**config.mk**
```make
export PLATFORM = asap7
export DESIGN_NAME = wb_cmd_fifo
export DESIGN_NICKNAME = d
export VERILOG_FILES = /design/src/rtl/wb_cmd_fifo_pkg.sv /design/src/rtl/wb_cmd_fifo_sync_fifo.sv /design/src/rtl/wb_cmd_fifo.sv
export SDC_FILE = /design/constraint.sdc
export NUM_CORES = 1
export LEC_CHECK = 0
export BUFFER_PORTS_ARGS = -buffer_cell BUFx2_ASAP7_75t_R
export CAP_MARGIN = 20
export CORE_UTILIZATION = 55
export CORNER = TC
export CTS_CLUSTER_DIAMETER = 25
export DETAILED_ROUTE_END_ITERATION = 7
export PLACE_DENSITY = 0.78
export SLEW_MARGIN = 30
export SYNTH_ARGS = -nofsm -noshare
export SYNTH_HDL_FRONTEND = slang
export SYNTH_SLANG_ARGS = --single-unit
```
**constraint.sdc**
```tcl
# times in ps, capacitances in fF
create_clock -name clk -period 305 [get_ports clk]
set_clock_uncertainty 10 [all_clocks]
set_input_delay 61 -clock clk [delete_from_list [all_inputs] [get_ports clk]]
set_output_delay 61 -clock clk [all_outputs]
set_load 2 [all_outputs]
```
**src/rtl/wb_cmd_fifo_pkg.sv**
```systemverilog
// Shared constants for the Wishbone command FIFO: register map, status/control
// bit positions and the issue FSM encoding.
package tjrpu_pkg;

    localparam logic [1:0] REG_DATA = 2'd0;
    localparam logic [1:0] REG_CTRL = 2'd1;
    localparam logic [1:0] REG_READ = 2'd2;

    localparam int unsigned WB_DW   = 32;
    localparam int unsigned SEL_W   = 4;

    localparam int unsigned ST_EMPTY = 8;
    localparam int unsigned ST_FULL  = 9;
    localparam int unsigned ST_OVF   = 10;
    localparam int unsigned ST_BUSY  = 11;

    localparam int unsigned CTRL_CLR_OVF = 0;
    localparam int unsigned CTRL_FLUSH   = 1;

    typedef enum logic [1:0] {
        IDLE  = 2'd0,
        ISSUE = 2'd1,
        GAP   = 2'd2
    } issue_state_e;

endpackage

```
**src/rtl/wb_cmd_fifo_sync_fifo.sv**
```systemverilog
// Reusable synchronous FIFO with registered pointers and occupancy.
// A push into a full FIFO is accepted only when a pop happens in the same cycle.
module sync_fifo #(
    parameter int unsigned WIDTH = 8,
    parameter int unsigned DEPTH = 4
) (
    input  logic                       clk,
    input  logic                       reset,
    input  logic                       push,
    input  logic                       pop,
    input  logic                       flush,
    input  logic [WIDTH-1:0]           din,
    output logic [WIDTH-1:0]           dout,
    output logic [$clog2(DEPTH):0]     level,
    output logic                       full,
    output logic                       empty
);

    localparam int unsigned AW = $clog2(DEPTH);
    localparam int unsigned LW = AW + 1;

    logic [WIDTH-1:0] mem [DEPTH];
    logic [AW-1:0]    wr_ptr;
    logic [AW-1:0]    rd_ptr;
    logic             do_push;
    logic             do_pop;
    logic [LW-1:0]    level_nxt;

    assign do_pop  = pop & ~empty;
    assign do_push = push & (~full | do_pop);
    assign dout    = mem[rd_ptr];

    always_comb begin
        level_nxt = level;
        if (flush) begin
            level_nxt = '0;
        end else begin
            level_nxt = level + LW'(do_push) - LW'(do_pop);
        end
    end

    // Storage carries no reset; only pointers and occupancy define validity.
    always_ff @(posedge clk) begin
        if (do_push && !flush) begin
            mem[wr_ptr] <= din;
        end
    end

    always_ff @(posedge clk) begin
        if (reset) begin
            wr_ptr <= '0;
            rd_ptr <= '0;
            level  <= '0;
            full   <= 1'b0;
            empty  <= 1'b1;
        end else begin
            if (flush) begin
                wr_ptr <= '0;
                rd_ptr <= '0;
            end else begin
                if (do_push) wr_ptr <= wr_ptr + AW'(1);
                if (do_pop)  rd_ptr <= rd_ptr + AW'(1);
            end
            level <= level_nxt;
            full  <= (level_nxt == LW'(DEPTH));
            empty <= (level_nxt == '0);
        end
    end

endmodule

```
**src/rtl/wb_cmd_fifo.sv**
```systemverilog
// Wishbone slave that queues management commands and replays them to the core
// over its valid/ready handshake, keeping the last returned rdata for readback.
module wb_cmd_fifo
    import tjrpu_pkg::*;
#(
    parameter int unsigned BITS  = 16,
    parameter int unsigned DEPTH = 4
) (
    input  logic                clk,
    input  logic                reset,
    input  logic                wbs_stb_i,
    input  logic                wbs_cyc_i,
    input  logic                wbs_we_i,
    input  logic [SEL_W-1:0]    wbs_sel_i,
    input  logic [WB_DW-1:0]    wbs_dat_i,
    input  logic [WB_DW-1:0]    wbs_adr_i,
    output logic                wbs_ack_o,
    output logic [WB_DW-1:0]    wbs_dat_o,
    output logic                core_valid,
    output logic [SEL_W-1:0]    core_wstrb,
    output logic [BITS-1:0]     core_wdata,
    input  logic                core_ready,
    input  logic [BITS-1:0]     core_rdata,
    output logic                irq
);

    localparam int unsigned LW = $clog2(DEPTH) + 1;
    localparam int unsigned CW = SEL_W + BITS;

    issue_state_e     state;
    issue_state_e     state_nxt;
    logic             req;
    logic             wr_req;
    logic             rd_req;
    logic [1:0]       reg_sel;
    logic             push;
    logic             pop;
    logic             complete;
    logic             ctrl_wr;
    logic             flush;
    logic [CW-1:0]    push_data;
    logic [CW-1:0]    head;
    logic [LW-1:0]    level;
    logic             full;
    logic             empty;
    logic             overflow;
    logic [BITS-1:0]  last_rdata;
    logic [WB_DW-1:0] status;
    logic [WB_DW-1:0] rd_mux;
    logic             unused_bits;

    assign req     = wbs_cyc_i & wbs_stb_i & ~wbs_ack_o;
    assign wr_req  = req & wbs_we_i;
    assign rd_req  = req & ~wbs_we_i;
    assign reg_sel = wbs_adr_i[3:2];
    assign push    = wr_req & ((reg_sel == REG_DATA) | (reg_sel == REG_READ));
    assign ctrl_wr = wr_req & (reg_sel == REG_CTRL);
    assign flush   = ctrl_wr & wbs_dat_i[CTRL_FLUSH];
    assign irq     = overflow;

    assign unused_bits = &{1'b0, wbs_adr_i, wbs_dat_i};

    // Read-only commands carry no strobes and no data.
    assign push_data = (reg_sel == REG_READ) ? '0 : {wbs_sel_i, wbs_dat_i[BITS-1:0]};

    sync_fifo #(
        .WIDTH (CW),
        .DEPTH (DEPTH)
    ) u_fifo (
        .clk   (clk),
        .reset (reset),
        .push  (push),
        .pop   (pop),
        .flush (flush),
        .din   (push_data),
        .dout  (head),
        .level (level),
        .full  (full),
        .empty (empty)
    );

    always_comb begin
        status                 = '0;
        status[LW-1:0]         = level;
        status[ST_EMPTY]       = empty;
        status[ST_FULL]        = full;
        status[ST_OVF]         = overflow;
        status[ST_BUSY]        = (state != IDLE);
        rd_mux                 = '0;
        case (reg_sel)
            REG_DATA: rd_mux = status;
            REG_CTRL: rd_mux = WB_DW'(last_rdata);
            default:  rd_mux = '0;
        endcase
    end

    always_ff @(posedge clk) begin
        if (reset) begin
            state <= IDLE;
        end else begin
            state <= state_nxt;
        end
    end

    // GAP guarantees a low cycle on core_valid between consecutive commands.
    always_comb begin
        state_nxt = state;
        pop       = 1'b0;
        complete  = 1'b0;
        case (state)
            IDLE: begin
                if (!empty) begin
                    pop       = 1'b1;
                    state_nxt = ISSUE;
                end
            end
            ISSUE: begin
                if (core_ready) begin
                    complete  = 1'b1;
                    state_nxt = GAP;
                end
            end
            GAP:     state_nxt = IDLE;
            default: state_nxt = IDLE;
        endcase
    end

    always_ff @(posedge clk) begin
        if (reset) begin
            core_valid <= 1'b0;
            core_wstrb <= '0;
            core_wdata <= '0;
            last_rdata <= '0;
        end else if (pop) begin
            core_valid <= 1'b1;
            core_wstrb <= head[CW-1:BITS];
            core_wdata <= head[BITS-1:0];
        end else if (complete) begin
            core_valid <= 1'b0;
            last_rdata <= core_rdata;
        end
    end

    always_ff @(posedge clk) begin
        if (reset) begin
            wbs_ack_o <= 1'b0;
            wbs_dat_o <= '0;
            overflow  <= 1'b0;
        end else begin
            wbs_ack_o <= req;
            wbs_dat_o <= rd_req ? rd_mux : '0;
            if (push && full && !pop) begin
                overflow <= 1'b1;
            end else if (ctrl_wr && wbs_dat_i[CTRL_CLR_OVF]) begin
                overflow <= 1'b0;
            end
        end
    end

endmodule

```
==> out/results.txt, run 1 <==
The run finished with clean final reports. Entering global routing, the biggest net connects 45 pins. The detail route stage leaves a number of antenna-violating nets equal to 0. The H-tree was split into 4 levels. The number of post-CTS setup repair buffers is 0.

The core region is 169 µm². The startpoint identified for the worst register-to-register timing path is u_fifo.rd_ptr[1]. In this run the horizontal extent of the chip is 15.1 µm. For the pre-CTS setup slack, the log shows 11.1 ps. The worst register-to-register path ends at core_wdata[5]. Counting every instance in the synthesized netlist gives 729.

The analysis attributes to cell leakage a power of 106 nW. Relative slew slack: 57.0%. Peak supply drop: 5430 µV. Cells with a size suffix above 1 make up 45.4% of the layout. The wire-length estimate of the detail-placed layout is 1150 µm. The tools report the data arrival time at the worst-slack endpoint as 350 ps.

The class of the most critical setup path was flop to flop. CTS placed an instance of BUFx4_ASAP7_75t_R at the clock tree root. For the post-cts repair resize count, the log shows 0. The via count of the first global-routing pass was 6011.

The layout filler cell count was 814. The path depth of the worst reg2reg path was 5; the count of hold-fix buffers inserted at cts was 18. On the final layout, the worst hold slack is 6.45 ps. The logs give 1 for the number of warning messages in the yosys log and 652 µm for the length of routed wiring on M2.

The count of buffers added on input and output ports is 82. The boundary pin count is 145, and the initial standard-cell utilization of the core is 55.9%. The routed layout has 6174 vias. The floorplan has 48 rows.

Adding up every negative setup slack in the final design gives 0 ps. The tools report the final wirelength as 1670 µm. For this run, asynchronously set or reset flops after synthesis account for 0%.

Synthesis-to-layout area growth: 15.4%. The worst setup path is launched from a flop. The run gives 0 as the number of hold violations in the final report. Cell type contributing the most total cell area after synthesis: DFFHQNx1_ASAP7_75t_R.

The number of clock buffers added by TritonCTS is 17. The pre-antenna-repair detailed-routing pass consisted of 4 iterations. In the detailed route, the total length drawn on M4 is 160 µm. With fillers left out, the area of the finished cells amounts to 109 µm². The number of antenna cells inserted was 0; the average wire per standard cell was 1.78 µm. In this run the vertical extent of the chip is 15.1 µm.

For the pin with the worst max-slew slack, the measured transition is 138 ps. The run gives 9.16% as the overall track demand over capacity in global routing. Cells fill 64.5% of the core in the end. The final-report setup violation count is 0. The power per unit of standard cell area was 18300 nW/µm²; the DRC violation count after routing was 0. The tools report the worst-skew pair later-pin latency as 87 ps.

The critical path ends at core_wdata[5]. The startpoint of the worst setup timing path was u_fifo.rd_ptr[1]. The critical path capture point type is a flop. Summing every instance area after synthesis gives 94.7 µm². The uppermost layer routed was M5. The shortest clock period the worst path allows after layout is 291 ps. The most common cell in the synthesized netlist is DFFHQNx1_ASAP7_75t_R. Setup repair after global routing left no endpoint under its margin. The first routing iteration left 137 violations. Across the run, the number of max-cap violations was 0. For the first-pass GRT wire length, the log shows 2730 µm. The maximum fanout count along the critical path was 19.

TritonCTS built the clock tree. The post-place instance area was 102 µm². Top flip-flop cell by instance count after synthesis: DFFHQNx1_ASAP7_75t_R. After synthesis the netlist holds a flip-flop and latch count of 146. The average instance in the mapped netlist occupies 0.130 µm². The multi-input combinational cells in the finished layout cover a total of 42.8 µm².

The clock passes through at most 2 buffers. The per-cell via count in the routed design is 6.58, and the minimum setup slack in the final design is 13.8 ps. Once layout is complete, the cells apart from fillers number 938. The weighted congestion at the end of routability-driven global placement was 0.556; the total congestion overflow after global routing was 0. The wire length on M3 was 812 µm; the reg-to-reg setup timing slack was 14 ps. In the final design database the tool counted 919 nets. The top cell type by area accounts for 44.9% of the synthesized area. The clock sink total is 146, and the portion of the post-synthesis area used by sequential elements is 44.9%. The logs give 42.6 µm² for the sequential cell area and 229 µm² for the total die area. Total power for the finished layout comes to 2.00 mW. Sorting the synthesized cells by area gives the leading types as DFFHQNx1_ASAP7_75t_R 45%, NOR2x1_ASAP7_75t_R 9.5%, AO21x2_ASAP7_75t_R 7.8%. The worst hold path belongs to the class input pin to flop. The clock slew seen by the registers of the worst setup and hold paths is 15 ps, and the instance count after placement with tap cells included is 888. The run gives 3430 MHz as the maximum operating frequency. The number of unique standard cell types used by synthesis came out at 29.

The data required time at the worst endpoint came out at 364 ps. By count the netlist is led by 146 x DFFHQNx1_ASAP7_75t_R, 103 x NOR2x1_ASAP7_75t_R, 79 x INVx1_ASAP7_75t_R, 72 x AO21x2_ASAP7_75t_R, 59 x OA211x2_ASAP7_75t_R. The share of the clock period used by the worst path after layout was 95.5%; the count of pins over their slew limit was 0.
-- power by group --
part	internal, mW	total (mW)	switching [mW]
clock	0.392	0.620	0.228
sequential	0.745	0.817	0.0727
combinational	0.323	0.561	0.238
total	1.46	2.00	0.538
-- sequential cells by signal, indices dropped and copies added (netlist names) --
name	cells
core_valid	1
core_wdata	16
core_wstrb	4
irq	1
last_rdata	16
state	2
u_fifo.empty	1
u_fifo.full	1
u_fifo.level	3
u_fifo.mem	80
u_fifo.rd_ptr	2
u_fifo.wr_ptr	2
wbs_ack_o	1
wbs_dat_o	16
-- critical path, cell delays in order (launching register included) --
cell                  delay, ps
DFFHQNx2_ASAP7_75t_R         79
INVx1_ASAP7_75t_R            67
AO21x1_ASAP7_75t_R           42
OR3x1_ASAP7_75t_R            30
OA211x2_ASAP7_75t_R          37
NOR2x1_ASAP7_75t_R           10
-- cell families after synthesis --
| logic type | synth area share (%) |
|---|---|
| simple gates | 23.7 |
| compound gates | 20.5 |
| flops | 44.9 |
| buf+inv | 9.83 |
| xor+xnor | 1.02 |
| other cells | 0.0462 |
-- layout by cell type (no fill, tap or decap), types with 7 or more instances in the layout --
cell and n:
BUFx2_ASAP7_75t_R 100, OA21x2_ASAP7_75t_R 15, AO21x1_ASAP7_75t_R 36, OR3x1_ASAP7_75t_R 14
NAND2x1_ASAP7_75t_R 49, AO21x2_ASAP7_75t_R 72, DFFHQNx1_ASAP7_75t_R 145, NOR2x1_ASAP7_75t_R 103
BUFx10_ASAP7_75t_R 22, AND2x2_ASAP7_75t_R 53, BUFx3_ASAP7_75t_R 15, TIELOx1_ASAP7_75t_R 16
BUFx6f_ASAP7_75t_R 14, AND4x1_ASAP7_75t_R 7, OA211x2_ASAP7_75t_R 59, INVx1_ASAP7_75t_R 79
OR2x2_ASAP7_75t_R 9
-- layer usage --
layer | GRT usage [%] | vias up
M2 | 20.0 | 3299
M7 | 0 | -
M3 | 18.3 | 293
M5 | 2.72 | 0
M1 | - | 2530
M6 | 0 | 0
M4 | 3.64 | 52
-- cell type report --
cell class	count	share of cell area, %
clock buffers	26	5.11
clock inverters	6	0.680
inverters	79	3.16
multi-input cells	440	39.2
flip-flops and latches	146	39.0
well taps	96	2.56
tie cells	16	0.640
repair buffers	129	9.74
-- worst min-delay path by stage --
| stage | start | endpoint | slack, ps | depth (start not counted) |
|---|---|---|---|---|
| floorplan | last_rdata[12] | wbs_dat_o[12] | 45 | 1 |
| global placement | last_rdata[5] | wbs_dat_o[5] | 46 | 1 |
| detailed placement | last_rdata[4] | wbs_dat_o[4] | 46 | 1 |
| CTS | wbs_stb_i | wbs_ack_o | 3 | 3 |
| global route | wbs_dat_i[10] | u_fifo.mem[0][10] | 2 | 3 |
| finish | wbs_stb_i | wbs_ack_o | 6 | 3 |
No activity file was read; power rests on OpenSTA's default activity.
==> run 2, diff against run 1 <==
- PLACE_DENSITY: 0.78 -> 0.8
==> run 2 against run 1 <==
  * Non-clock buffer count is 3 higher
  * Combinational power hardly changed
  * Sequential power hardly changed
  * Sequential cell count stayed put
  * Final cell count is 0.32% higher
  * Die area stayed put
  * Routed wire length is 0.24% lower
  * First-iteration DRC count is 0.73% lower
  * Fmax is 2.1% higher
  * Critical path depth is 1 higher
  * Sequential share of layout area is 0.22 points higher
  * Global-route usage hardly changed
==> out/results.txt, run 2 (same netlist as run 1, synthesis figures left out) <==
The number of port buffers is 82 (unchanged). The signal on the critical path passes through AND4x2 -> OA211x2 -> AND3x4 -> BUFx6f -> NOR2x1 -> AO21x2. The relative slew slack is 73.7% (+17 points), and the number of hold violations in the final report is 0 (unchanged). The clock slew seen by the registers of the worst setup and hold paths works out to 15 ps (about the same). The chip height is 15.1 µm (unchanged), and the worst hold path depth is 3 (unchanged). The power consumption was 1.93 mW (-3.3%). For the DRC violation count after routing, the log shows 0 (unchanged). Count of pins over their slew limit: 0 (unchanged). In the layout the commonest cells are 145 x DFFHQNx1_ASAP7_75t_R, 107 x BUFx2_ASAP7_75t_R, 103 x NOR2x1_ASAP7_75t_R. The maximum fanout count along the critical path came out at 14 (-5).

The number of flip-flops in the largest register is 80 (unchanged), and the data required time at the worst endpoint is 372 ps (+8 ps). The buffers plus inverters on the worst setup path came out at 1 (unchanged). Top register by number of flip-flops: u_fifo.mem.

The path depth of the worst reg2reg path was 6 (+1). The worst-case hold path end point was wbs_ack_o. Startpoint of the worst register-to-register path: wbs_ack_o.

The tools report the share of power burned in combinational logic as 29.0% (+0.9 points). Relative to the synthesized area, the layout overhead comes to 14.7%. The via total after detailed routing is 6121 (-0.86%). The delay of the slowest cell on the worst path is 59 ps (-20 ps), and the wire length on M3 is 797 µm (-1.8%). The count of TritonRoute iterations in the first routing pass came out at 3 (-1).

The average wire per standard cell is 1.77 µm (-0.56%). Setup repair after global routing left no endpoint under its margin. Post-place instance area: 102 µm² (+0.32%). The max-cap check violation count was 0 (unchanged); the clock network fraction of design power was 28.6% (-2.4 points).

The logs give 105 nW (-0.47%) for the static leakage and 146 (unchanged) for the clock sink total. The class of the most critical setup path is flop to flop. The first-pass GRT wire length is 2730 µm (-0.15%), and the switching share of total power is 26.7% (-0.22 points). For the pin count of the biggest net entering global routing, the log shows 34 (-24%). For the data arrival time at the worst-slack endpoint, the log shows 352 ps (+2 ps). The chip width was 15.1 µm (unchanged). The power per unit of standard cell area is 17800 nW/µm² (-2.8%), and the shortest clock period the worst path allows after layout is 285 ps (-5.88 ps). The sequential group share of total power was 42.4% (+1.5 points). The pin slew with the least headroom to its limit is 84.2 ps (-53.5 ps), and the share of the clock period used by the worst path after layout is 93.5% (-1.9 points). The run gives 169 µm² (unchanged) as the area of the placeable core.

Among cell families on the critical path, the largest total delay comes from simple AND/OR/NAND/NOR gates. The worst register-to-register path ends at u_fifo.mem[3][12]. The tools report the number of nets in the finished design as 922 (+0.33%). The tools report the launch point of the worst hold path as wbs_stb_i. The per-cell via count in the routed design is 6.50 (-1.2%), and the final-report setup violation count is 0 (unchanged). The number of buffers added by the clock tree synthesis step is 17 (unchanged), and the initial standard-cell utilization of the core is 55.9% (unchanged). The final cell area excluding filler cells was 109 µm² (-0.56%); the weighted congestion at the end of routability-driven global placement was 0.543 (-2.4%).

TritonCTS built the clock tree. The run gives 1670 µm (-0.24%) as the final wirelength. The ratio of cells with drive above 1 in the final layout is 45.6% (+0.19 points).

Startpoint type of the worst setup path: a flop. The number of antenna cells inserted was 0 (unchanged). The run finished with clean final reports. Initial detailed-routing violation count: 136 (-0.73%). The layout filler cell count is 849 (+4.3%). The commonest non-fill, non-tap cell in the layout was DFFHQNx1_ASAP7_75t_R. The run gives 0 (unchanged) as the post-cts repair resize count.

Clock tree synthesis selected as its root buffer the cell BUFx4_ASAP7_75t_R. Final total negative setup slack: 0 ps (unchanged). The worst-skew pair later-pin latency was 83 ps (-4 ps); the peak supply drop was 5220 µV (-3.7%). Total die area: 229 µm² (unchanged).

The number of cell rows was 48 (unchanged). Buffer depth of the longest clock path: 2 (unchanged). The total half-perimeter wirelength after legalization and detailed placement came out at 1140 µm (-0.72%).

The reg-to-reg setup timing slack came out at 20 ps (+6 ps). The run gives 0 (unchanged) as the number of nets still failing antenna checks after routing. Slowest library cell on the worst path: DFFHQNx1_ASAP7_75t_R.

The worst setup path is captured at a flop. The tightest min-delay check is of the input pin to flop type. The internal power of the cells came out at 1.42 mW (-3.0%).

For the length of routed wiring on M2, the log shows 655 µm (+0.46%). The tools report the total number of H-tree levels as 4 (unchanged). The switching power summed over all nets is 0.516 mW (-4.1%), and the via count of the first global-routing pass is 5816 (-3.2%).

The logs give 145 (unchanged) for the boundary pin count and 3510 MHz (+2.1%) for the maximum operating frequency. The total congestion overflow after global routing was 0 (unchanged). The count of hold-fix buffers inserted at cts came out at 15 (-3). The tools report the overall track demand over capacity in global routing as 9.15% (-0.0095 points). The logs give 0 (unchanged) for the number of post-CTS setup repair buffers and 169 µm (+5.6%) for the amount of wire on M4 after detailed routing.
[run 2: worst max path at each step]
stage / start / end / cells past startpoint
floorplan: wbs_we_i / u_fifo.wr_ptr[1] / 6
global placement: wbs_we_i / u_fifo.mem[3][11] / 7
detailed placement: wbs_we_i / u_fifo.mem[1][9] / 7
CTS: wbs_ack_o / u_fifo.mem[1][5] / 6
global route: wbs_ack_o / u_fifo.mem[3][12] / 6
finish: wbs_ack_o / u_fifo.mem[3][12] / 6
[run 2: per-stage QoR]
stage / utilization, % / std cells / worst slack, ps / hold slack [ps]
global placement: 60.2 / 891 / 11.1 / 46.5
global route: 64.2 / 941 / 14.4 / 5.37
finish: 64.2 / 941 / 19.7 / 7.95
floorplan: - / 744 / 32.2 / 45.5
detailed placement: 60.2 / 891 / 9.08 / 46.6
CTS: 64.1 / 938 / 24.3 / 0.275
[run 2: power groups by stage]
stage / clock network [mW] / registers [mW] / logic [mW]
after floorplan: 0 / 0.823 / 0.487
after global placement: 0 / 0.835 / 0.549
after detailed placement: 0 / 0.837 / 0.556
after CTS: 0.557 / 0.820 / 0.562
after global routing: 0.573 / 0.825 / 0.589
final: 0.552 / 0.820 / 0.561
[run 2: area by class of cell]
| cell class | count | area (µm²) | share of cell area [%] |
|---|---|---|---|
| multi-input combinational | 440 | 42.8 | 39.4 |
| sequential | 146 | 42.6 | 39.2 |
| timing repair buffer | 132 | 11.0 | 10.1 |
| clock buffer | 30 | 5.25 | 4.83 |
| inverter | 79 | 3.46 | 3.18 |
| tap | 96 | 2.80 | 2.58 |
| tie | 16 | 0.700 | 0.644 |
| clock inverter | 2 | 0.146 | 0.134 |
[run 2: routing by layer]
metal / up-vias / share of wire [%] / track usage (%)
M1: 2536 / - / -
M2: 3217 / 39 / 20.8
M3: 316 / 48 / 17.8
M4: 52 / 10 / 3.38
M5: 0 / 2.8 / 2.69
M6: 0 / 0 / 0
M7: - / 0 / 0
[run 2: tightest hold or removal path: cells and delay by family]
kind | cells | cell delay [ps]
buf+inv | 2 | 35
simple gates | 1 | 18
